Note: the PDK is modified. The flow below ran on IHP SG13G2 with a modified .lib file, in which the cells' delays, pin capacitances and power were randomly rescaled. The results are therefore not those of the original IHP SG13G2. The other PDK files (.lef, .gds, wire RC) are unchanged.

--- config.mk ---
export PLATFORM = ihp-sg13g2
export DESIGN_NAME = palette_ctrl
export DESIGN_NICKNAME = d
export VERILOG_FILES = /design/src/rtl/palette_ctrl.sv
export SDC_FILE = /design/constraint.sdc
export NUM_CORES = 1
export LEC_CHECK = 0
export BUFFER_PORTS_ARGS = -buffer_cell sg13g2_buf_4
export CAP_MARGIN = 20
export CORE_MARGIN = 20
export CORE_UTILIZATION = 45
export CTS_BUF_LIST = sg13g2_buf_8
export DETAILED_ROUTE_END_ITERATION = 7
export LIB_FILES = /design/modified/sg13g2_stdcell_typ_1p20V_25C.lib
export PLACE_DENSITY = 0.7
export SYNTH_ARGS = -nofsm -noshare
export SYNTH_HDL_FRONTEND = slang
export SYNTH_SLANG_ARGS = --single-unit
--- constraint.sdc ---
create_clock -name clock -period 1.2 [get_ports clock]
set_input_delay 0.12 -clock clock [delete_from_list [all_inputs] [get_ports clock]]
set_output_delay 0.12 -clock clock [all_outputs]
set_load 0.005 [all_outputs]
--- src/rtl/palette_ctrl.sv ---
// rtl/palette_ctrl.sv - double-buffered 8-entry palette with vblank commit and icon blink
module palette_ctrl #(
  parameter int unsigned BLINK_FRAMES = 16
) (
  input  logic       clock,
  input  logic       rst,
  input  logic       wr_en,
  input  logic [2:0] wr_addr,
  input  logic [7:0] wr_data,
  output logic       wr_ready,
  input  logic       commit,
  input  logic       frame_start,
  output logic       pending,
  input  logic       video_on,
  input  logic [1:0] wall,
  input  logic [1:0] icon,
  output logic [2:0] red,
  output logic [2:0] green,
  output logic [1:0] blue
);

  typedef enum logic [1:0] {
    S_IDLE    = 2'd0,
    S_PENDING = 2'd1,
    S_COPY    = 2'd2
  } state_t;

  localparam logic [7:0] FRAME_LAST = 8'(BLINK_FRAMES - 1);

  state_t     state_q, state_d;
  logic [2:0] idx_q, idx_d;
  logic       commit_q, commit_d;
  logic [7:0] frame_cnt_q, frame_cnt_d;
  logic       blink_q, blink_d;
  logic [7:0] rgb_q, rgb_d;

  logic [7:0] shadow_q [8];
  logic [7:0] active_q [8];

  function automatic logic [7:0] reset_entry(input logic [2:0] i);
    case (i)
      3'd0:    reset_entry = 8'hFF;
      3'd1:    reset_entry = 8'h1C;
      3'd2:    reset_entry = 8'hE0;
      3'd3:    reset_entry = 8'h92;
      3'd4:    reset_entry = 8'h80;
      3'd5:    reset_entry = 8'h1F;
      3'd6:    reset_entry = 8'hE3;
      default: reset_entry = 8'h00;
    endcase
  endfunction

  assign wr_ready = (state_q != S_COPY);
  assign pending  = (state_q != S_IDLE);

  // A commit seen during COPY is remembered so the next vblank re-applies the shadow set.
  always_comb begin
    state_d  = state_q;
    idx_d    = idx_q;
    commit_d = commit_q;
    case (state_q)
      S_IDLE: begin
        if (commit) state_d = S_PENDING;
      end
      S_PENDING: begin
        if (frame_start) begin
          state_d  = S_COPY;
          idx_d    = 3'd0;
          commit_d = 1'b0;
        end
      end
      S_COPY: begin
        idx_d = idx_q + 3'd1;
        if (commit) commit_d = 1'b1;
        if (idx_q == 3'd7) begin
          state_d  = (commit_q || commit) ? S_PENDING : S_IDLE;
          commit_d = 1'b0;
        end
      end
      default: begin
        state_d  = S_IDLE;
        idx_d    = 3'd0;
        commit_d = 1'b0;
      end
    endcase
  end

  always_ff @(posedge clock or negedge rst) begin
    if (!rst) begin
      state_q  <= S_IDLE;
      idx_q    <= 3'd0;
      commit_q <= 1'b0;
    end else begin
      state_q  <= state_d;
      idx_q    <= idx_d;
      commit_q <= commit_d;
    end
  end

  always_ff @(posedge clock or negedge rst) begin
    if (!rst) begin
      for (int i = 0; i < 8; i++) begin
        shadow_q[i] <= reset_entry(3'(i));
        active_q[i] <= reset_entry(3'(i));
      end
    end else begin
      if (wr_en && wr_ready) shadow_q[wr_addr] <= wr_data;
      if (state_q == S_COPY) active_q[idx_q] <= shadow_q[idx_q];
    end
  end

  always_comb begin
    frame_cnt_d = frame_cnt_q;
    blink_d     = blink_q;
    if (frame_start) begin
      if (frame_cnt_q == FRAME_LAST) begin
        frame_cnt_d = 8'd0;
        blink_d     = ~blink_q;
      end else begin
        frame_cnt_d = frame_cnt_q + 8'd1;
      end
    end
  end

  always_ff @(posedge clock or negedge rst) begin
    if (!rst) begin
      frame_cnt_q <= 8'd0;
      blink_q     <= 1'b0;
    end else begin
      frame_cnt_q <= frame_cnt_d;
      blink_q     <= blink_d;
    end
  end

  // Icon colours sit at entries 4..6; a blinking icon shows the wall underneath in the off phase.
  logic [1:0] icon_bit;
  logic       icon_hidden;
  logic [7:0] pixel_color;

  always_comb begin
    icon_bit    = icon - 2'd1;
    icon_hidden = blink_q && active_q[7][icon_bit];
    if ((icon != 2'd0) && !icon_hidden) pixel_color = active_q[3'(icon) + 3'd3];
    else                                pixel_color = active_q[{1'b0, wall}];
    rgb_d = video_on ? pixel_color : 8'h00;
  end

  always_ff @(posedge clock or negedge rst) begin
    if (!rst) rgb_q <= 8'h00;
    else      rgb_q <= rgb_d;
  end

  assign red   = rgb_q[7:5];
  assign green = rgb_q[4:2];
  assign blue  = rgb_q[1:0];

endmodule

--- ihp-sg13g2_excerpts/config.mk ---
# From ihp-sg13g2/config.mk (excerpt)
# The design's config.mk overrides what is set with ?=.
export DONT_USE_CELLS += \
sg13g2_lgcp_1 \
sg13g2_sighold \
sg13g2_slgcp_1 \
sg13g2_dfrbp_2
export CORE_MARGIN ?= 17.5
export PLACE_DENSITY ?= 0.65
export MIN_ROUTING_LAYER    ?= Metal2
export MAX_ROUTING_LAYER    ?= Metal5
--- ihp-sg13g2_excerpts/tech.lef ---
# From ihp-sg13g2/lef/sg13g2_tech.lef (excerpt)
LAYER Metal1
  TYPE ROUTING ;
  DIRECTION HORIZONTAL ;
  PITCH 0.42 ;
  WIDTH 0.16 ;
END Metal1
LAYER Metal2
  TYPE ROUTING ;
  DIRECTION VERTICAL ;
  PITCH 0.48 ;
  WIDTH 0.20 ;
END Metal2
LAYER Metal3
  TYPE ROUTING ;
  DIRECTION HORIZONTAL ;
  PITCH 0.42 ;
  WIDTH 0.20 ;
END Metal3
LAYER Metal4
  TYPE ROUTING ;
  DIRECTION VERTICAL ;
  PITCH 0.48 ;
  WIDTH 0.20 ;
END Metal4
LAYER Metal5
  TYPE ROUTING ;
  DIRECTION HORIZONTAL ;
  PITCH 0.42 ;
  WIDTH 0.20 ;
END Metal5
# From ihp-sg13g2/lef/sg13g2_stdcell.lef (excerpt)
SITE CoreSite
  CLASS CORE ;
  SIZE 0.48 BY 3.78 ;
END CoreSite
--- ihp-sg13g2_excerpts/setRC.tcl ---
# From ihp-sg13g2/setRC.tcl (excerpt)
# Resistance in kohm and capacitance in pF, per um of wire. Final timing uses extracted values instead.
set_layer_rc -layer Metal2 -resistance 2.53519E-03 -capacitance 1.69121E-04
set_layer_rc -layer Metal3 -resistance 1.54329E-03 -capacitance 1.82832E-04
set_layer_rc -layer Metal4 -resistance 6.31424E-04 -capacitance 1.66454E-04
set_layer_rc -layer Metal5 -resistance 6.84051E-04 -capacitance 8.57431E-05
set_wire_rc -signal -resistance 2.07259E-03 -capacitance 1.73072E-04
set_wire_rc -clock -resistance 2.48603E-03 -capacitance 1.44812E-04
--- ihp-sg13g2_excerpts/modified/cells.lib ---
/* modified .lib (not the original values) */
/* An excerpt, not the whole library; the values are the modified ones that the flow read. It holds,
   for a selection of cell families, the type with the most total area after synthesis (run 1). Some
   cells of the worst setup path after layout (run 1) are included. Delay tables are given for some
   arcs of that path, cut to the rows and columns near its slews and loads. Where several tables fit
   an arc's edges, the slowest sets its delay; tables that set no delay on this path are left out.
   Further tables are examples, with their first few index points only. Other cells, attributes and
   tables are omitted. */
/* /design/modified/sg13g2_stdcell_typ_1p20V_25C.lib (modified) */
library (sg13g2_stdcell_typ_1p20V_25C) {
  delay_model : table_lookup;
  capacitive_load_unit (1,pf);
  leakage_power_unit : "1pW";
  time_unit : "1ns";
  voltage_unit : "1V";
  nom_voltage : 1.2;
  power_lut_template (POWER_7x7ds1) {
    variable_1 : input_transition_time;
    variable_2 : total_output_net_capacitance;
  }
  lu_table_template (TIMING_DELAY_7x7ds1) {
    variable_1 : input_net_transition;
    variable_2 : total_output_net_capacitance;
  }
  power_lut_template (passive_POWER_7x1ds1) {
    variable_1 : input_transition_time;
  }
  cell (sg13g2_a21oi_1) {
    area : 9.072;
    cell_leakage_power : 186.598;
    pin (Y) {
      direction : "output";
      function : "!((A1*A2)+B1)";
      timing () {
        related_pin : "A1";
        timing_sense : negative_unate;
        timing_type : combinational;
        cell_rise (TIMING_DELAY_7x7ds1) {
          index_1 ("0.0186, 0.0966");
          index_2 ("0.001, 0.0234, 0.039");
          values ( \
            "0.0347135, 0.13224, 0.198865", \
            "0.0537594, 0.15626, 0.223198" \
          );
        }
      }
    }
    pin (A1) {
      direction : "input";
      capacitance : 0.00367698;
    }
    pin (A2) {
      direction : "input";
      capacitance : 0.00372038;
    }
    pin (B1) {
      direction : "input";
      capacitance : 0.00351151;
    }
  }
  cell (sg13g2_and2_1) {
    area : 9.072;
    cell_leakage_power : 242.194;
    pin (X) {
      direction : "output";
      function : "(A*B)";
      timing () {
        related_pin : "A";
        timing_sense : positive_unate;
        timing_type : combinational;
        cell_rise (TIMING_DELAY_7x7ds1) {
          index_1 ("0.0186, 0.0966, 0.174");
          index_2 ("0.001, 0.0234, 0.039");
          values ( \
            "0.0729272, 0.14859, 0.196664", \
            "0.108336, 0.18507, 0.233059", \
            "0.131572, 0.209215, 0.257453" \
          );
        }
      }
    }
    pin (A) {
      direction : "input";
      capacitance : 0.00366129;
    }
    pin (B) {
      direction : "input";
      capacitance : 0.00365201;
    }
  }
  cell (sg13g2_buf_1) {
    area : 7.2576;
    pin (X) {
      direction : "output";
      function : "A";
      timing () {
        related_pin : "A";
        timing_sense : positive_unate;
        timing_type : combinational;
        cell_rise (TIMING_DELAY_7x7ds1) {
          index_1 ("0.174, 0.3294");
          index_2 ("0.001, 0.0234");
          values ( \
            "0.077841, 0.128084", \
            "0.099681, 0.152028" \
          );
        }
        cell_fall (TIMING_DELAY_7x7ds1) {
          index_1 ("0.0186, 0.0966, 0.174");
          index_2 ("0.001, 0.0234, 0.039");
          values ( \
            "0.0395237, 0.0809182, 0.107081", \
            "0.064111, 0.106602, 0.132814", \
            "0.0790658, 0.122598, 0.148892" \
          );
        }
      }
    }
    pin (A) {
      direction : "input";
      capacitance : 0.00242183;
    }
  }
  cell (sg13g2_buf_4) {
    area : 14.5152;
    cell_leakage_power : 657.84;
    pin (X) {
      direction : "output";
      function : "A";
    }
    pin (A) {
      direction : "input";
      capacitance : 0.0039613;
    }
  }
  cell (sg13g2_dfrbpq_1) {
    area : 48.9888;
    cell_leakage_power : 602.409;
    pin (Q) {
      direction : "output";
      function : "IQ";
      timing () {
        related_pin : "CLK";
        timing_sense : non_unate;
        timing_type : rising_edge;
        cell_fall (TIMING_DELAY_7x7ds1) {
          index_1 ("0.0186, 0.0966, 0.174");
          index_2 ("0.001, 0.0234");
          values ( \
            "0.149656, 0.202844", \
            "0.186137, 0.239447", \
            "0.210662, 0.263944" \
          );
        }
      }
    }
    pin (CLK) {
      direction : "input";
      capacitance : 0.00318513;
      internal_power () {
        rise_power (passive_POWER_7x1ds1) {
          index_1 ("0.0186, 0.0966");
          values ( \
            "0.0107154, 0.0103407" \
          );
        }
      }
    }
    pin (D) {
      direction : "input";
      capacitance : 0.00163256;
    }
    pin (RESET_B) {
      direction : "input";
      capacitance : 0.00584966;
    }
    ff (IQ,IQN) {
      clear : "RESET_B'";
      clocked_on : "CLK";
      next_state : "D";
    }
  }
  cell (sg13g2_inv_1) {
    area : 5.4432;
    cell_leakage_power : 67.4134;
    pin (Y) {
      direction : "output";
      function : "!(A)";
      timing () {
        related_pin : "A";
        timing_sense : negative_unate;
        timing_type : combinational;
        cell_rise (TIMING_DELAY_7x7ds1) {
          index_1 ("0.0186, 0.0966");
          index_2 ("0.001, 0.0234");
          values ( \
            "0.013984, 0.0577299", \
            "0.0270867, 0.0866177" \
          );
        }
      }
    }
    pin (A) {
      direction : "input";
      capacitance : 0.00392841;
    }
  }
  cell (sg13g2_mux2_1) {
    area : 18.144;
    cell_leakage_power : 288.217;
    pin (X) {
      direction : "output";
      function : "(!S*A0)+(S*A1)";
      timing () {
        related_pin : "A0";
        timing_sense : positive_unate;
        timing_type : combinational;
        cell_rise (TIMING_DELAY_7x7ds1) {
          index_1 ("0.0186, 0.0966");
          index_2 ("0.001, 0.0234, 0.039");
          values ( \
            "0.0575442, 0.108982, 0.141314", \
            "0.0834113, 0.135091, 0.167494" \
          );
        }
      }
      internal_power () {
        related_pin : "S";
        rise_power (POWER_7x7ds1) {
          index_1 ("0.0186, 0.0966");
          index_2 ("0.001, 0.0234");
          values ( \
            "0.00989368, 0.0103085", \
            "0.00979412, 0.0101879" \
          );
        }
      }
    }
    pin (A0) {
      direction : "input";
      capacitance : 0.00333666;
    }
    pin (A1) {
      direction : "input";
      capacitance : 0.00346153;
    }
    pin (S) {
      direction : "input";
      capacitance : 0.00606037;
    }
  }
  cell (sg13g2_nand2_1) {
    area : 7.2576;
    cell_leakage_power : 142.992;
    pin (Y) {
      direction : "output";
      function : "!(A*B)";
      timing () {
        related_pin : "B";
        timing_sense : negative_unate;
        timing_type : combinational;
        cell_fall (TIMING_DELAY_7x7ds1) {
          index_1 ("0.0186, 0.0966, 0.174");
          index_2 ("0.001, 0.0234, 0.039");
          values ( \
            "0.0340091, 0.12433, 0.186103", \
            "0.0579036, 0.160108, 0.222642", \
            "0.0717521, 0.190468, 0.256082" \
          );
        }
      }
    }
    pin (A) {
      direction : "input";
      capacitance : 0.0031168;
    }
    pin (B) {
      direction : "input";
      capacitance : 0.00321637;
    }
  }
  cell (sg13g2_nand3b_1) {
    area : 12.7008;
    pin (Y) {
      direction : "output";
      function : "!(!A_N*B*C)";
      timing () {
        related_pin : "A_N";
        timing_sense : positive_unate;
        timing_type : combinational;
        cell_fall (TIMING_DELAY_7x7ds1) {
          index_1 ("0.0186, 0.0966");
          index_2 ("0.001, 0.0234");
          values ( \
            "0.0738637, 0.207635", \
            "0.104478, 0.238268" \
          );
        }
      }
    }
    pin (A_N) {
      direction : "input";
      capacitance : 0.00240036;
    }
    pin (B) {
      direction : "input";
      capacitance : 0.00321094;
    }
    pin (C) {
      direction : "input";
      capacitance : 0.00322903;
    }
  }
  cell (sg13g2_nor2_1) {
    area : 7.2576;
    cell_leakage_power : 161.701;
    pin (Y) {
      direction : "output";
      function : "!(A+B)";
      timing () {
        related_pin : "B";
        timing_sense : negative_unate;
        timing_type : combinational;
        cell_rise (TIMING_DELAY_7x7ds1) {
          index_1 ("0.174, 0.3294");
          index_2 ("0.0234, 0.039");
          values ( \
            "0.241178, 0.334488", \
            "0.300763, 0.40372" \
          );
        }
      }
    }
    pin (A) {
      direction : "input";
      capacitance : 0.00398329;
    }
    pin (B) {
      direction : "input";
      capacitance : 0.00382397;
    }
  }
  cell (sg13g2_o21ai_1) {
    area : 9.072;
    cell_leakage_power : 139.304;
    pin (Y) {
      direction : "output";
      function : "!((A1+A2)*B1)";
      timing () {
        related_pin : "B1";
        timing_sense : negative_unate;
        timing_type : combinational;
        when : "(!A1 * A2)";
        cell_rise (TIMING_DELAY_7x7ds1) {
          index_1 ("0.0186, 0.0966");
          index_2 ("0.001, 0.0234, 0.039");
          values ( \
            "0.0256871, 0.101786, 0.153028", \
            "0.0489922, 0.144311, 0.196667" \
          );
        }
      }
      internal_power () {
        related_pin : "B1";
        rise_power (POWER_7x7ds1) {
          index_1 ("0.0186, 0.0966");
          index_2 ("0.001, 0.0234, 0.039");
          values ( \
            "0.00162257, 0.00211461, 0.00210731", \
            "0.00147563, 0.00188848, 0.00192582" \
          );
        }
      }
    }
    pin (A1) {
      direction : "input";
      capacitance : 0.00337155;
    }
    pin (A2) {
      direction : "input";
      capacitance : 0.0033406;
    }
    pin (B1) {
      direction : "input";
      capacitance : 0.00320963;
    }
  }
  cell (sg13g2_or3_2) {
    area : 14.5152;
    cell_leakage_power : 269.208;
    pin (X) {
      direction : "output";
      function : "(A+B+C)";
      timing () {
        related_pin : "A";
        timing_sense : positive_unate;
        timing_type : combinational;
        cell_rise (TIMING_DELAY_7x7ds1) {
          index_1 ("0.0186, 0.0966");
          index_2 ("0.001, 0.0468, 0.078");
          values ( \
            "0.0796815, 0.158495, 0.205497", \
            "0.126522, 0.206092, 0.252958" \
          );
        }
      }
    }
    pin (A) {
      direction : "input";
      capacitance : 0.0033614;
    }
    pin (B) {
      direction : "input";
      capacitance : 0.003278;
    }
    pin (C) {
      direction : "input";
      capacitance : 0.00311572;
    }
  }
  cell (sg13g2_xnor2_1) {
    area : 14.5152;
    cell_leakage_power : 204.505;
    pin (Y) {
      direction : "output";
      function : "!(A^B)";
      timing () {
        related_pin : "A";
        timing_sense : non_unate;
        timing_type : combinational;
        cell_rise (TIMING_DELAY_7x7ds1) {
          index_1 ("0.0186, 0.0966, 0.174");
          index_2 ("0.001, 0.0234, 0.039");
          values ( \
            "0.0402531, 0.137947, 0.204497", \
            "0.060634, 0.161751, 0.22857", \
            "0.0732949, 0.182312, 0.249708" \
          );
        }
      }
    }
    pin (A) {
      direction : "input";
      capacitance : 0.00764563;
    }
    pin (B) {
      direction : "input";
      capacitance : 0.0069201;
    }
  }
}
# results with the modified .lib
=== Yosys cells after proc, flatten, opt, wreduce, memory -nomap -nowiden ===
Index checks and enable logic that the tools add are counted.
Widths: inputs -> output; s select.

* Add/subtract/negate cells: 4
* Magnitude comparators: 7
* Equality and inequality tests: 9
* Mux-type cells: 31
* Bitwise operators: 6
* Reduce and logical (&&, ||, !) cells: 14

{| class="wikitable"
|+ Operators by type and width
! kind !! count
|-
| $bwmux 64 || 2
|-
| $mux 8 || 11
|-
| $bmux 8 s3 || 3
|-
| $demux 8 s3 || 2
|-
| $ge 4x4->1 const B || 4
|-
| $not 3->4 || 3
|-
| $pmux 3 s3 || 1
|-
| $add 8x1->8 const B || 1
|-
| $eq 8x4->1 const B || 1
|-
| $lt 4x1->1 const B || 2
|-
| $ne 2x2->1 const B || 4
|-
| $mux 2 || 3
|-
| $pmux 2 s3 || 1
|-
| $reduce_and 3->1 || 2
|-
| $logic_and 1x1->1 || 5
|-
| $mux 1 || 5
|-
| $lt 2x4->1 const B || 1
|-
| $not 2->4 || 1
|-
| $reduce_and 2->1 || 2
|-
| $reduce_bool 2->1 || 2
|-
| $add 2x2->3 const B || 1
|-
| $add 3x1->3 const B || 1
|-
| $eq 3x3->1 const B || 1
|-
| $mux 3 || 1
|-
| other kinds (10) || 11
|}

* Register bits: 151
* Input port bits: 21
* Output and inout bits: 10
* Logic and storage cells: 93

=== Depth between registers and ports, before layout ===
Gate-level depths: netlist (run 1).

* Word-level depth: 8
* Gate-level depth with buffers: 7
* Mapped depth without buffers: 5

=== Worst setup path before layout (run 1) ===
OpenSTA, ideal clock, no wires.

* Path kind: register to register
* From: reg state_q[0]
* To: reg shadow_q[10] in the netlist's numbering
* Library setup time: 116 ps
* Data arrival time: 874 ps
* Data required time: 1084 ps
* Setup slack: 210 ps
* Cell stages (with the launch flop): 7
* Buffers on the path: 3
* Period minus slack after synthesis: 990 ps
* Cells stage by stage: dfrbpq_1 -> buf_16 -> nand2b_2 -> buf_8 -> and4_1 -> buf_4 -> mux2_1

* Cells in the longest elaborated chain, start to end: 2

{| class="wikitable"
|+ Ends and longest elaborated chain
! item !! line !! text
|-
| from (decl) || 30 || <nowiki>state_t state_q, state_d;</nowiki>
|-
| from (signal assigned) || 94 || <nowiki>state_q <= state_d;</nowiki>
|-
| $ne 2x2->1 || 53 || <nowiki>assign wr_ready = (state_q != S_COPY);</nowiki>
|-
| net wr_ready || 10 || <nowiki>output logic wr_ready,</nowiki>
|-
| $logic_and 1x1->1 || 107 || <nowiki>if (wr_en && wr_ready) shadow_q[wr_addr] <= wr_data;</nowiki>
|-
| to (signal, indexed assignment) || 103 || <nowiki>shadow_q[i] <= reset_entry(3'(i));</nowiki>
|-
| to (signal, indexed assignment) || 107 ||
|-
| to (decl) || 37 || <nowiki>logic [7:0] shadow_q [8];</nowiki>
|}

The timed path passes the listed nets, and every way through them passes these cells.
A chain may end at the register's enable or synchronous reset.

=== Worst setup path after layout (run 1) ===
* From: reg state_q[0]
* To: reg active_q[18] in the netlist's numbering

* Cells in the longest elaborated chain, start to end: 1

{| class="wikitable"
|+ Ends and longest elaborated chain
! item !! line !! text
|-
| $eq 2x2->1 || 108 || <nowiki>if (state_q == S_COPY) active_q[idx_q] <= shadow_q[idx_q];</nowiki>
|-
| to (signal, indexed assignment) || 104 || <nowiki>active_q[i] <= reset_entry(3'(i));</nowiki>
|-
| to (signal, indexed assignment) || 108 ||
|-
| to (decl) || 38 || <nowiki>logic [7:0] active_q [8];</nowiki>
|}

No other way between the ends.

=== Use of the excerpt's cells after synthesis (run 1) ===
{| class="wikitable"
|+ Instances and area
! cell type !! count !! total area (um2)
|-
| dfrbpq_1 || 144 || 7054.4
|-
| mux2_1 || 71 || 1288.2
|-
| o21ai_1 || 50 || 453.6
|-
| nand2_1 || 50 || 362.9
|-
| a21oi_1 || 27 || 244.9
|-
| nor2_1 || 32 || 232.2
|-
| inv_1 || 41 || 223.2
|-
| buf_4 || 10 || 145.2
|-
| xnor2_1 || 6 || 87.1
|-
| buf_1 || 11 || 79.8
|-
| and2_1 || 7 || 63.5
|-
| nand3b_1 || 4 || 50.8
|-
| or3_2 || 1 || 14.5
|-
| other types (23) || 88 || 1625.5
|-
| all cells || 542 || 11925.8
|}

=== Slew, load and delay along the final worst setup path (run 1) ===
With extracted wires. A load is pins plus wire; the timer also models wire resistance, so a delay can differ from the table's value at that load.

* Path kind: register to register
* Clock arrival at the launching flip-flop: 0.2183 ns

{| class="wikitable"
|+ Arcs
! cell type !! pins !! transitions !! input wire delay (ns) !! input transition (ns) !! output load (pF) !! arc delay (ns)
|-
| dfrbpq_1 || CLK -> Q || rise -> fall || 0.0000 || 0.0188 || 0.0100 || 0.1710
|-
| buf_1 || A -> X || fall -> fall || 0.0000 || 0.0380 || 0.0338 || 0.1045
|-
| nand3b_1 || A_N -> Y || fall -> fall || 0.0004 || 0.0826 || 0.0197 || 0.2104
|-
| nor2_1 || B -> Y || fall -> rise || 0.0003 || 0.1824 || 0.0254 || 0.2563
|-
| buf_1 || A -> X || rise -> rise || 0.0003 || 0.2376 || 0.0180 || 0.1255
|-
| nand2_1 || B -> Y || rise -> fall || 0.0002 || 0.0632 || 0.0044 || 0.0625
|-
| o21ai_1 || B1 -> Y || fall -> rise || 0.0000 || 0.0513 || 0.0046 || 0.0492
|}

* Data arrival time: 1.1989 ns
* Data required time: 1.2876 ns
* Setup slack: 0.0887 ns

# results with the modified .lib
==> impl_metrics.csv, run 1 <==
group,metric,value,unit
detailed_routing,ant_nets,0,
synth,syn-cell-area,11900,sq um
synth,yosysMostFrequentCell,"dfrbpq_1",
place,dpl.cell_count,603,
floorplan,die_w,203,microns
synth,ys_seq_area_share,59.2,%
global_route,gr-total-overflow,0,
power_and_ir_drop,leakagePower,0.939,uW
cts,cts_root_buf,"buf_8",
timing,slew_headroom,90.2,%
synth,yosys_warnings,1,
detailed_routing,vias,4299,
finish,drive_gt1_share,15.6,%
status,status,"finished with violations",
synth,synth_seq_cells,144,
cts,cts_buffer_depth,3,
cts,holdBufCountCts,0,
timing,final.setup.tns,0,ns
finish,antenna_cells,0,
finish,finalNonFillerCells,668,
global_route,top_usage_layer,"Metal2",
status,violations,"fanout limit",
setup_path,start_kind,"register",
global_route,grt_pass1_wl,30900,microns
cts,h-tree-depth,5,
power_and_ir_drop,power_density,1310,nW/um^2
global_route,grt_pass1_vias,4628,
global_route,antenna_found_initial,0,
cts,cts_tree,"built",
floorplan,dieHeight,203,microns
timing,max_freq,0.900,GHz
setup_path,cp_max_fo,8,
finish,area_growth,15.1,%
synth,yosysTopAreaCell,"dfrbpq_1",
cts,cts_buffers,49,
global_route,use_metal3,10.5,%
finish,fin_area,13700,sq um
place,hpwl,14200,microns
timing,slew_violations,0,
synth,synth_top_cell_area_share,59.2,%
synth,ys_types,36,
cts,insertion_delay,0.22,ns
timing,finalClockSkew,0.00428,ns
synth,netlist_top_cells_count,"dfrbpq_1 (144), mux2_1 (71), nand2_1 (50), o21ai_1 (50), inv_1 (41)",
timing,setup_slack,0.0887,ns
place,place_area,12500,sq um
timing,max_slew.worst_pin.slew,0.246,ns
synth,synthFlopType,"dfrbpq_1",
synth,syn-num-nets,563,
job,cap_violations,0,
timing,rsz0062_at_grt,"false",
floorplan,pin_count,31,
timing,drv_fanout,1,
setup_path,required,1.29,ns
synth,syn_inst,542,
detailed_routing,dr.pass1.iters,4,
floorplan,die-area,41100,sq um
floorplan,n_tap_cell,0,
cts,cts_resized,0,
detailed_routing,viasPerCell,6.44,
setup_path,crit_path_end_kind,"register",
place,gp_congestion,0.513,
place,place_ws,0.106,ns
timing,fin_crit,1.11,ns
place,port_buffers,30,
cts,path_clk_slew,0.02,ns
detailed_routing,drc,0,
synth,avgSynthCellArea,22.0,sq um
setup_path,path_class,"register to register",
timing,hold_viol,0,
floorplan,num_rows,42,
setup_path,cp.arrival,1.20,ns
floorplan,initial_utilization,46.3,%
detailed_routing,wl,19200,microns
global_route,grt_use_total,6.44,%
hold_path,hold_class,"input port to register",
cts,post-cts-setup-buffers,0,
power_and_ir_drop,ir_worst_vdd,0.00843,V
detailed_routing,detail_route.iter0.violations,195,
cts,clock_sinks,144,
finish,fin_nets,675,
global_route,grtUsagemetal4,0.0642,%
timing,period_share,92.6,%
synth,ys_top_cells_by_area,"dfrbpq_1 (59%), mux2_1 (11%), mux4_1 (7.0%)",
global_route,grt_start_max_net_pins,17,
global_route,grtUsagemetal2,15.7,%
timing,hold_ws,0.0281,ns
detailed_routing,drt-wirelength-per-cell,28.8,microns
timing,setup_viol,0,
floorplan,coreArea,25800,sq um
-- cell usage in the layout (no fill, tap or decap), drive strengths merged --
cell type	Yosys	final
nor3	6	6
or3	2	2
nand3b	4	4
mux4	22	22
nor2b	6	6
nand4	2	2
a22oi	6	6
mux2	71	71
xor2	2	2
nor2	33	33
nand2b	9	9
or2	1	1
a221oi	3	3
and4	1	1
xnor2	6	6
nand2	51	51
o21ai	50	50
inv	41	57
dfrbpq	144	144
nor4	1	1
and2	8	8
nand3	5	5
buf	39	149
a21oi	27	27
and3	2	2
-- critical path, stage by stage, from the launching register on --
cell,delay [ns]
dfrbpq_1,0.17
buf_1,0.10
nand3b_1,0.21
nor2_1,0.26
buf_1,0.13
nand2_1,0.06
o21ai_1,0.05
-- per-layer routing --
metal,part of all wire [%],routed length (microns)
Metal2,54,10400
Metal3,44,8510
Metal4,1.8,349
Metal5,0,0
-- cell families (layout without fill, tap and decap cells) --
kind of cell | count (synthesis) | in the layout | synth area share (%)
AND/OR/NAND/NOR | 131 | 131 | 9.48
XOR/XNOR | 8 | 8 | 0.974
buffers and inverters | 80 | 206 | 5.80
multiplexers | 93 | 93 | 17.8
flip-flops | 144 | 144 | 59.2
AO/OA/AOI/OAI | 86 | 86 | 6.77
-- final timing paths --
path / from / endpoint / slack (ns) / cells after the start
max: state_q[0] / active_q[18] / 0.09 / 6
min: frame_start / frame_cnt_q[0] / 0.03 / 2
max reg2reg: state_q[0] / active_q[18] / 0.09 / 6
min reg2reg: frame_cnt_q[7] / frame_cnt_q[7] / 0.26 / 1
max in group asynchronous: rst / rgb_q[5] / 0.71 / 3
min in group asynchronous: rst / active_q[37] / 0.09 / 1
-- report_power, final --
part / internal (uW) / total (uW) / switching (uW)
clock network: 3650 / 5310 / 1660
registers: 8580 / 9250 / 665
logic: 1830 / 3370 / 1540
total: 14100 / 17900 / 3870
-- per-stage QoR --
step | total power [uW] | utilization (%)
2_1_floorplan | 11800 | -
3_3_place_gp | 12500 | 48.5
3_5_place_dp | 12600 | 48.5
4_1_cts | 18000 | 53.3
5_1_grt | 18700 | 53.3
6_report | 17900 | 53.3
-- cell type report --
type / instances / area [sq um]
multi-input combinational: 318 / 4180
clock buffer: 49 / 1160
fill: 1366 / 12000
timing repair buffer: 100 / 1030
inverter: 41 / 223
sequential: 144 / 7050
clock inverter: 16 / 87.1
-- flip-flops by register name, summed over array words and instances (netlist names) --
| register | count |
|---|---|
| active_q | 59 |
| blink_q | 1 |
| commit_q | 1 |
| frame_cnt_q | 8 |
| idx_q | 3 |
| rgb_q | 8 |
| shadow_q | 62 |
| state_q | 2 |
Note: power is estimated with default switching activity, not from simulation.
==> run 2, diff against run 1 <==
--- a/config.mk
+++ b/config.mk
@@ -7,12 +7,14 @@
 export LEC_CHECK = 0
 export BUFFER_PORTS_ARGS = -buffer_cell sg13g2_buf_4
 export CAP_MARGIN = 20
+export CORE_ASPECT_RATIO = 1.2
 export CORE_MARGIN = 20
-export CORE_UTILIZATION = 45
+export CORE_UTILIZATION = 61
 export CTS_BUF_LIST = sg13g2_buf_8
 export DETAILED_ROUTE_END_ITERATION = 7
 export LIB_FILES = /design/modified/sg13g2_stdcell_typ_1p20V_25C.lib
-export PLACE_DENSITY = 0.7
+export PLACE_DENSITY = 0.89
+export SETUP_SLACK_MARGIN = 0.1
 export SYNTH_ARGS = -nofsm -noshare
 export SYNTH_HDL_FRONTEND = slang
 export SYNTH_SLANG_ARGS = --single-unit
# results with the modified .lib
==> impl_metrics.csv, run 2 (synthesis gave the netlist of run 1 again) <==
group,metric,value,unit
status,status,"finished with violations",
status,violations,"fanout limit",
power_and_ir_drop,leakagePower,0.526,uW
finish,regArea,7060,sq um
floorplan,coreArea,18800,sq um
timing,finalClockSkew,0.00461,ns
setup_path,required,1.30,ns
place,port_buffers,30,
finish,drive_gt1_share,16.9,%
power_and_ir_drop,power_density,1320,nW/um^2
finish,finish.utilization,73.3,%
setup_path,path_class,"register to register",
timing,slew_violations,0,
cts,path_clk_slew,0.02,ns
detailed_routing,wl_metal4,834,microns
global_route,grt_use_total,8.89,%
detailed_routing,vias,4604,
place,place_ws,0.0488,ns
finish,largest_reg_flops,62,
detailed_routing,detail_route.iter0.violations,266,
finish,fin_area,13800,sq um
global_route,grt_start_max_net_pins,17,
timing,hold_viol,0,
setup_path,crit_path_end_kind,"register",
setup_path,cp_max_fo,8,
floorplan,dieHeight,193,microns
global_route,grt_pass1_vias,4583,
finish,multi_input_area,4190,sq um
detailed_routing,drt-wirelength-per-cell,31.1,microns
finish,layout_common_cells,"dfrbpq_1 (143), mux2_1 (71), inv_1 (57)",
cts,clock_sinks,144,
power_and_ir_drop,combinationalPowerShare,19.1,%
finish,antenna_cells,0,
detailed_routing,route.metal3.wl,7970,microns
timing,setup_slack,0.142,ns
setup_path,cp.arrival,1.16,ns
timing,rsz0062_at_grt,"true",
floorplan,die-area,32400,sq um
cts,cts_buffers,49,
setup_path,start_kind,"register",
finish,final_common_cell,"dfrbpq_1",
floorplan,initial_utilization,63.6,%
detailed_routing,wl_metal2,12000,microns
timing,final.setup.tns,0,ns
global_route,antenna_found_initial,0,
cts,h-tree-depth,5,
floorplan,num_rows,39,
hold_path,hold_class,"input port to register",
global_route,gr-total-overflow,0,
cts,cts_buffer_depth,3,
timing,max_slew.worst_pin.slew,0.254,ns
timing,drv_fanout,1,
power_and_ir_drop,switching_share,22.2,%
detailed_routing,ant_nets,0,
timing,setup_viol,0,
finish,fin_nets,675,
timing,hold_ws,0.0329,ns
cts,cts_root_buf,"buf_8",
detailed_routing,dr.pass1.iters,4,
place,gp_congestion,0.493,
place,place_area,12500,sq um
timing,slew_headroom,89.9,%
finish,top_register,"shadow_q",
job,cap_violations,0,
setup_path,path_buf_inv,4,
power_and_ir_drop,ir_worst_vdd,0.0109,V
floorplan,die_w,168,microns
setup_path,max_stage_delay,0.17,ns
detailed_routing,wl,20800,microns
setup_path,path_delay_family,"buffers and inverters",
power_and_ir_drop,p_int,14100,uW
power_and_ir_drop,clkPwrFrac,29.5,%
finish,fillCellCount,675,
floorplan,n_tap_cell,0,
cts,cts_tree,"built",
place,hpwl,14500,microns
power_and_ir_drop,seq_power_share,51.3,%
global_route,grt_pass1_wl,32400,microns
setup_path,crit_top_cell,"buf_1",
detailed_routing,viasPerCell,6.89,
timing,fin_crit,1.06,ns
setup_path,cp_slowest_cell,"dfrbpq_1",
timing,max_freq,0.945,GHz
setup_path,path_cells,"buf_1 > nand3b_1 > buf_1 > nor2_1 > buf_2 > buf_1 > a21oi_1",
finish,area_growth,15.3,%
timing,period_share,88.1,%
cts,insertion_delay,0.22,ns
floorplan,pin_count,31,
detailed_routing,drc,0,
power_and_ir_drop,switching_power,4030,uW
finish,largestRegisters,"shadow_q x62, active_q x59",
run 2: cell count changes in the layout (fill, tap and decap cells not counted):
cell and change:
dfrbpq_2 +1, and4_1 -1, and4_2 +1, buf_4 +1, dfrbpq_1 -1, buf_2 +5, nor2_1 -1, nor2_2 +1
buf_1 -6
run 2: what timing repair did:
action / in CTS / in global routing
setup endpoints to repair: 11 / 33
gates resized for setup: 0 / 7
pin swaps: 1 / 2
hold buffers: 0 / 0
setup buffers: 2 / 3
run 2: metal layers:
| metal | global-route usage, % | share of wire, % | vias to the layer above |
|---|---|---|---|
| Metal1 | - | - | 2245 |
| Metal2 | 25.6 | 58 | 2214 |
| Metal3 | 11.8 | 38 | 143 |
| Metal4 | 0.0572 | 4.0 | 2 |
| Metal5 | 0 | 0.096 | - |
run 2: layout make-up:
| cell class | count | share of cell area (%) |
|---|---|---|
| inverter | 41 | 1.62 |
| clock buffer | 49 | 8.40 |
| sequential | 144 | 51.3 |
| multi-input combinational | 318 | 30.4 |
| timing repair buffer | 100 | 7.60 |
| clock inverter | 16 | 0.633 |
run 2: path summary, 6_finish.rpt:
kind | depth (start not counted) | slack (ns) | end | start
max | 7 | 0.14 | active_q[16] | state_q[0]
min | 2 | 0.03 | frame_cnt_q[0] | frame_start
max reg2reg | 7 | 0.14 | active_q[16] | state_q[0]
min reg2reg | 1 | 0.26 | frame_cnt_q[3] | frame_cnt_q[3]
max in group asynchronous | 4 | 0.69 | shadow_q[10] | rst
min in group asynchronous | 1 | 0.09 | shadow_q[61] | rst
run 2: stage by stage:
| step | instances | total power [uW] |
|---|---|---|
| finish | 668 | 18100 |
| CTS | 665 | 18100 |
| floorplan | 542 | 11800 |
| global route | 668 | 18700 |
| global placement | 598 | 12400 |
| detailed placement | 598 | 12600 |
run 2: worst register-to-register path: stages (launching register included):
cell and delay [ns]:
dfrbpq_1 0.17, buf_1 0.11, nand3b_1 0.12, buf_1 0.11, nor2_1 0.16, buf_2 0.14
buf_1 0.08, a21oi_1 0.05
run 2: power groups by stage:
stage	sequential, uW	clock, uW	combinational (uW)
after floorplan	9050	0	2700
after global placement	9230	0	3190
after detailed placement	9310	0	3330
after CTS	9300	5350	3430
after global routing	9410	5580	3720
final	9300	5350	3470
==> run 3, diff against run 2 <==
--- a/config.mk
+++ b/config.mk
@@ -14,6 +14,7 @@
 export DETAILED_ROUTE_END_ITERATION = 7
 export LIB_FILES = /design/modified/sg13g2_stdcell_typ_1p20V_25C.lib
 export PLACE_DENSITY = 0.89
+export RECOVER_POWER = 25
 export SETUP_SLACK_MARGIN = 0.1
 export SYNTH_ARGS = -nofsm -noshare
 export SYNTH_HDL_FRONTEND = slang
# results with the modified .lib
==> impl_metrics.csv, run 3 (synthesis gave the netlist of run 1 again) <==
group,metric,value,unit
setup_path,start_kind,"register",
floorplan,die-area,32400,sq um
global_route,grt_pass1_wl,32400,microns
finish,drive_gt1_share,15.9,%
power_and_ir_drop,leakagePower,0.525,uW
timing,rsz0062_at_grt,"true",
power_and_ir_drop,power_density,1320,nW/um^2
timing,max_slew.worst_pin.slew,0.244,ns
finish,layout_common_cells,"dfrbpq_1 (143), mux2_1 (71), inv_1 (57), buf_1 (57)",
global_route,grt_pass1_vias,4583,
timing,finalClockSkew,0.00765,ns
timing,final.setup.tns,0,ns
finish,multi_input_area,4190,sq um
setup_path,cp_slowest_cell,"dfrbpq_1",
detailed_routing,ant_nets,0,
setup_path,rrSetupSlack,0.16,ns
timing,hold_ws,0.0345,ns
setup_path,cp.arrival,1.13,ns
global_route,antenna_found_initial,0,
timing,hold_viol,0,
finish,largestRegisters,"shadow_q x62, active_q x59",
timing,period_share,87.1,%
setup_path,path_cells,"buf_1 > nand3b_1 > buf_1 > nor2_1 > buf_1 > nand2_1 > o21ai_1",
timing,drv_fanout,1,
status,violations,"fanout limit",
detailed_routing,drt-wirelength-per-cell,31.2,microns
place,place_area,12500,sq um
setup_path,reg2regPathDepth,7,
detailed_routing,dr.pass1.iters,4,
setup_path,crit_top_cell,"buf_1",
global_route,grt_use_total,8.89,%
cts,clock_sinks,144,
hold_path,min_path_cells,2,
floorplan,pin_count,31,
finish,top_register,"shadow_q",
setup_path,cp_max_fo,8,
finish,fillCellCount,684,
timing,slew_headroom,90.3,%
finish,regArea,7060,sq um
setup_path,worstReg2RegEnd,"active_q[20]",
place,port_buffers,30,
power_and_ir_drop,ir_worst_vdd,0.0109,V
detailed_routing,drc,0,
timing,max_freq,0.957,GHz
hold_path,min_to,"frame_cnt_q[0]",
detailed_routing,viasPerCell,6.87,
floorplan,coreArea,18800,sq um
setup_path,path_delay_family,"simple AND/OR/NAND/NOR gates",
finish,area_growth,14.8,%
detailed_routing,wl,20800,microns
hold_path,min_from,"frame_start",
place,gp_congestion,0.493,
job,cap_violations,0,
floorplan,initial_utilization,63.6,%
floorplan,die_w,168,microns
floorplan,dieHeight,193,microns
cts,holdBufCountCts,0,
timing,slew_violations,0,
cts,cts_buffer_depth,3,
setup_path,path_buf_inv,3,
detailed_routing,detail_route.iter0.violations,290,
cts,path_clk_slew,0.02,ns
timing,setup_viol,0,
cts,insertion_delay,0.22,ns
setup_path,crit_path_end_kind,"register",
place,hpwl,14500,microns
setup_path,r2r_start,"state_q[0]",
cts,cts_buffers,49,
hold_path,hold_class,"input port to register",
finish,fin_area,13700,sq um
finish,antenna_cells,0,
setup_path,path_class,"register to register",
global_route,gr-total-overflow,0,
finish,final_common_cell,"dfrbpq_1",
finish,fin_nets,675,
floorplan,n_tap_cell,0,
status,status,"finished with violations",
setup_path,max_stage_delay,0.17,ns
global_route,grt_start_max_net_pins,17,
setup_path,required,1.29,ns
cts,cts_root_buf,"buf_8",
timing,fin_crit,1.04,ns
cts,h-tree-depth,5,
finish,largest_reg_flops,62,
detailed_routing,vias,4589,
floorplan,num_rows,39,
cts,cts_tree,"built",
-- run 3: cell count changes in the layout (fill, tap and decap cells not counted) --
cell	previous run	this run
buf_2	13	11
buf_8	52	50
buf_1	50	57
buf_4	34	31
-- run 3: what timing repair did --
item                                    CTS  global route
endpoints found under the setup margin   11            33
pin swaps                                 1             2
resized for setup                         0             7
setup buffers                             2             3
-- run 3: metrics by stage --
stage / utilization (%) / instances / total power [uW] / worst slack, ns
4_1_cts: 73.1 / 665 / 18100 / 0.0950
3_3_place_gp: 66.4 / 598 / 12400 / 0.157
6_report: 73.0 / 668 / 18100 / 0.155
3_5_place_dp: 66.4 / 598 / 12600 / 0.0488
5_1_grt: 73.0 / 668 / 18700 / 0.0952
2_1_floorplan: - / 542 / 11800 / 0.210
-- run 3: how the worst max path moves through the flow --
stage / from / end / slack (ns) / cells after the start
floorplan: state_q[0] / shadow_q[10] / 0.21 / 6
global placement: state_q[1] / shadow_q[40] / 0.16 / 5
detailed placement: state_q[1] / shadow_q[46] / 0.05 / 5
CTS: state_q[1] / shadow_q[45] / 0.1 / 5
global route: state_q[0] / active_q[16] / 0.1 / 7
finish: state_q[0] / active_q[20] / 0.16 / 7
-- run 3: cell type report --
type / count / area share, %
Clock buffer: 49 / 8.44
Clock inverter: 16 / 0.636
Inverter: 41 / 1.63
Multi-Input combinational cell: 318 / 30.6
Sequential cell: 144 / 51.5
Timing Repair Buffer: 100 / 7.21
-- run 3: where the power goes --
part	total (uW)	switching, uW	internal [uW]
clock	5340	1690	3650
sequential	9300	716	8590
combinational	3450	1620	1830
-- run 3: routing by layer --
metal	wire (microns)	global-route usage [%]
Metal5	39	0
Metal4	1050	0.0572
Metal3	7940	11.8
Metal2	11800	25.6
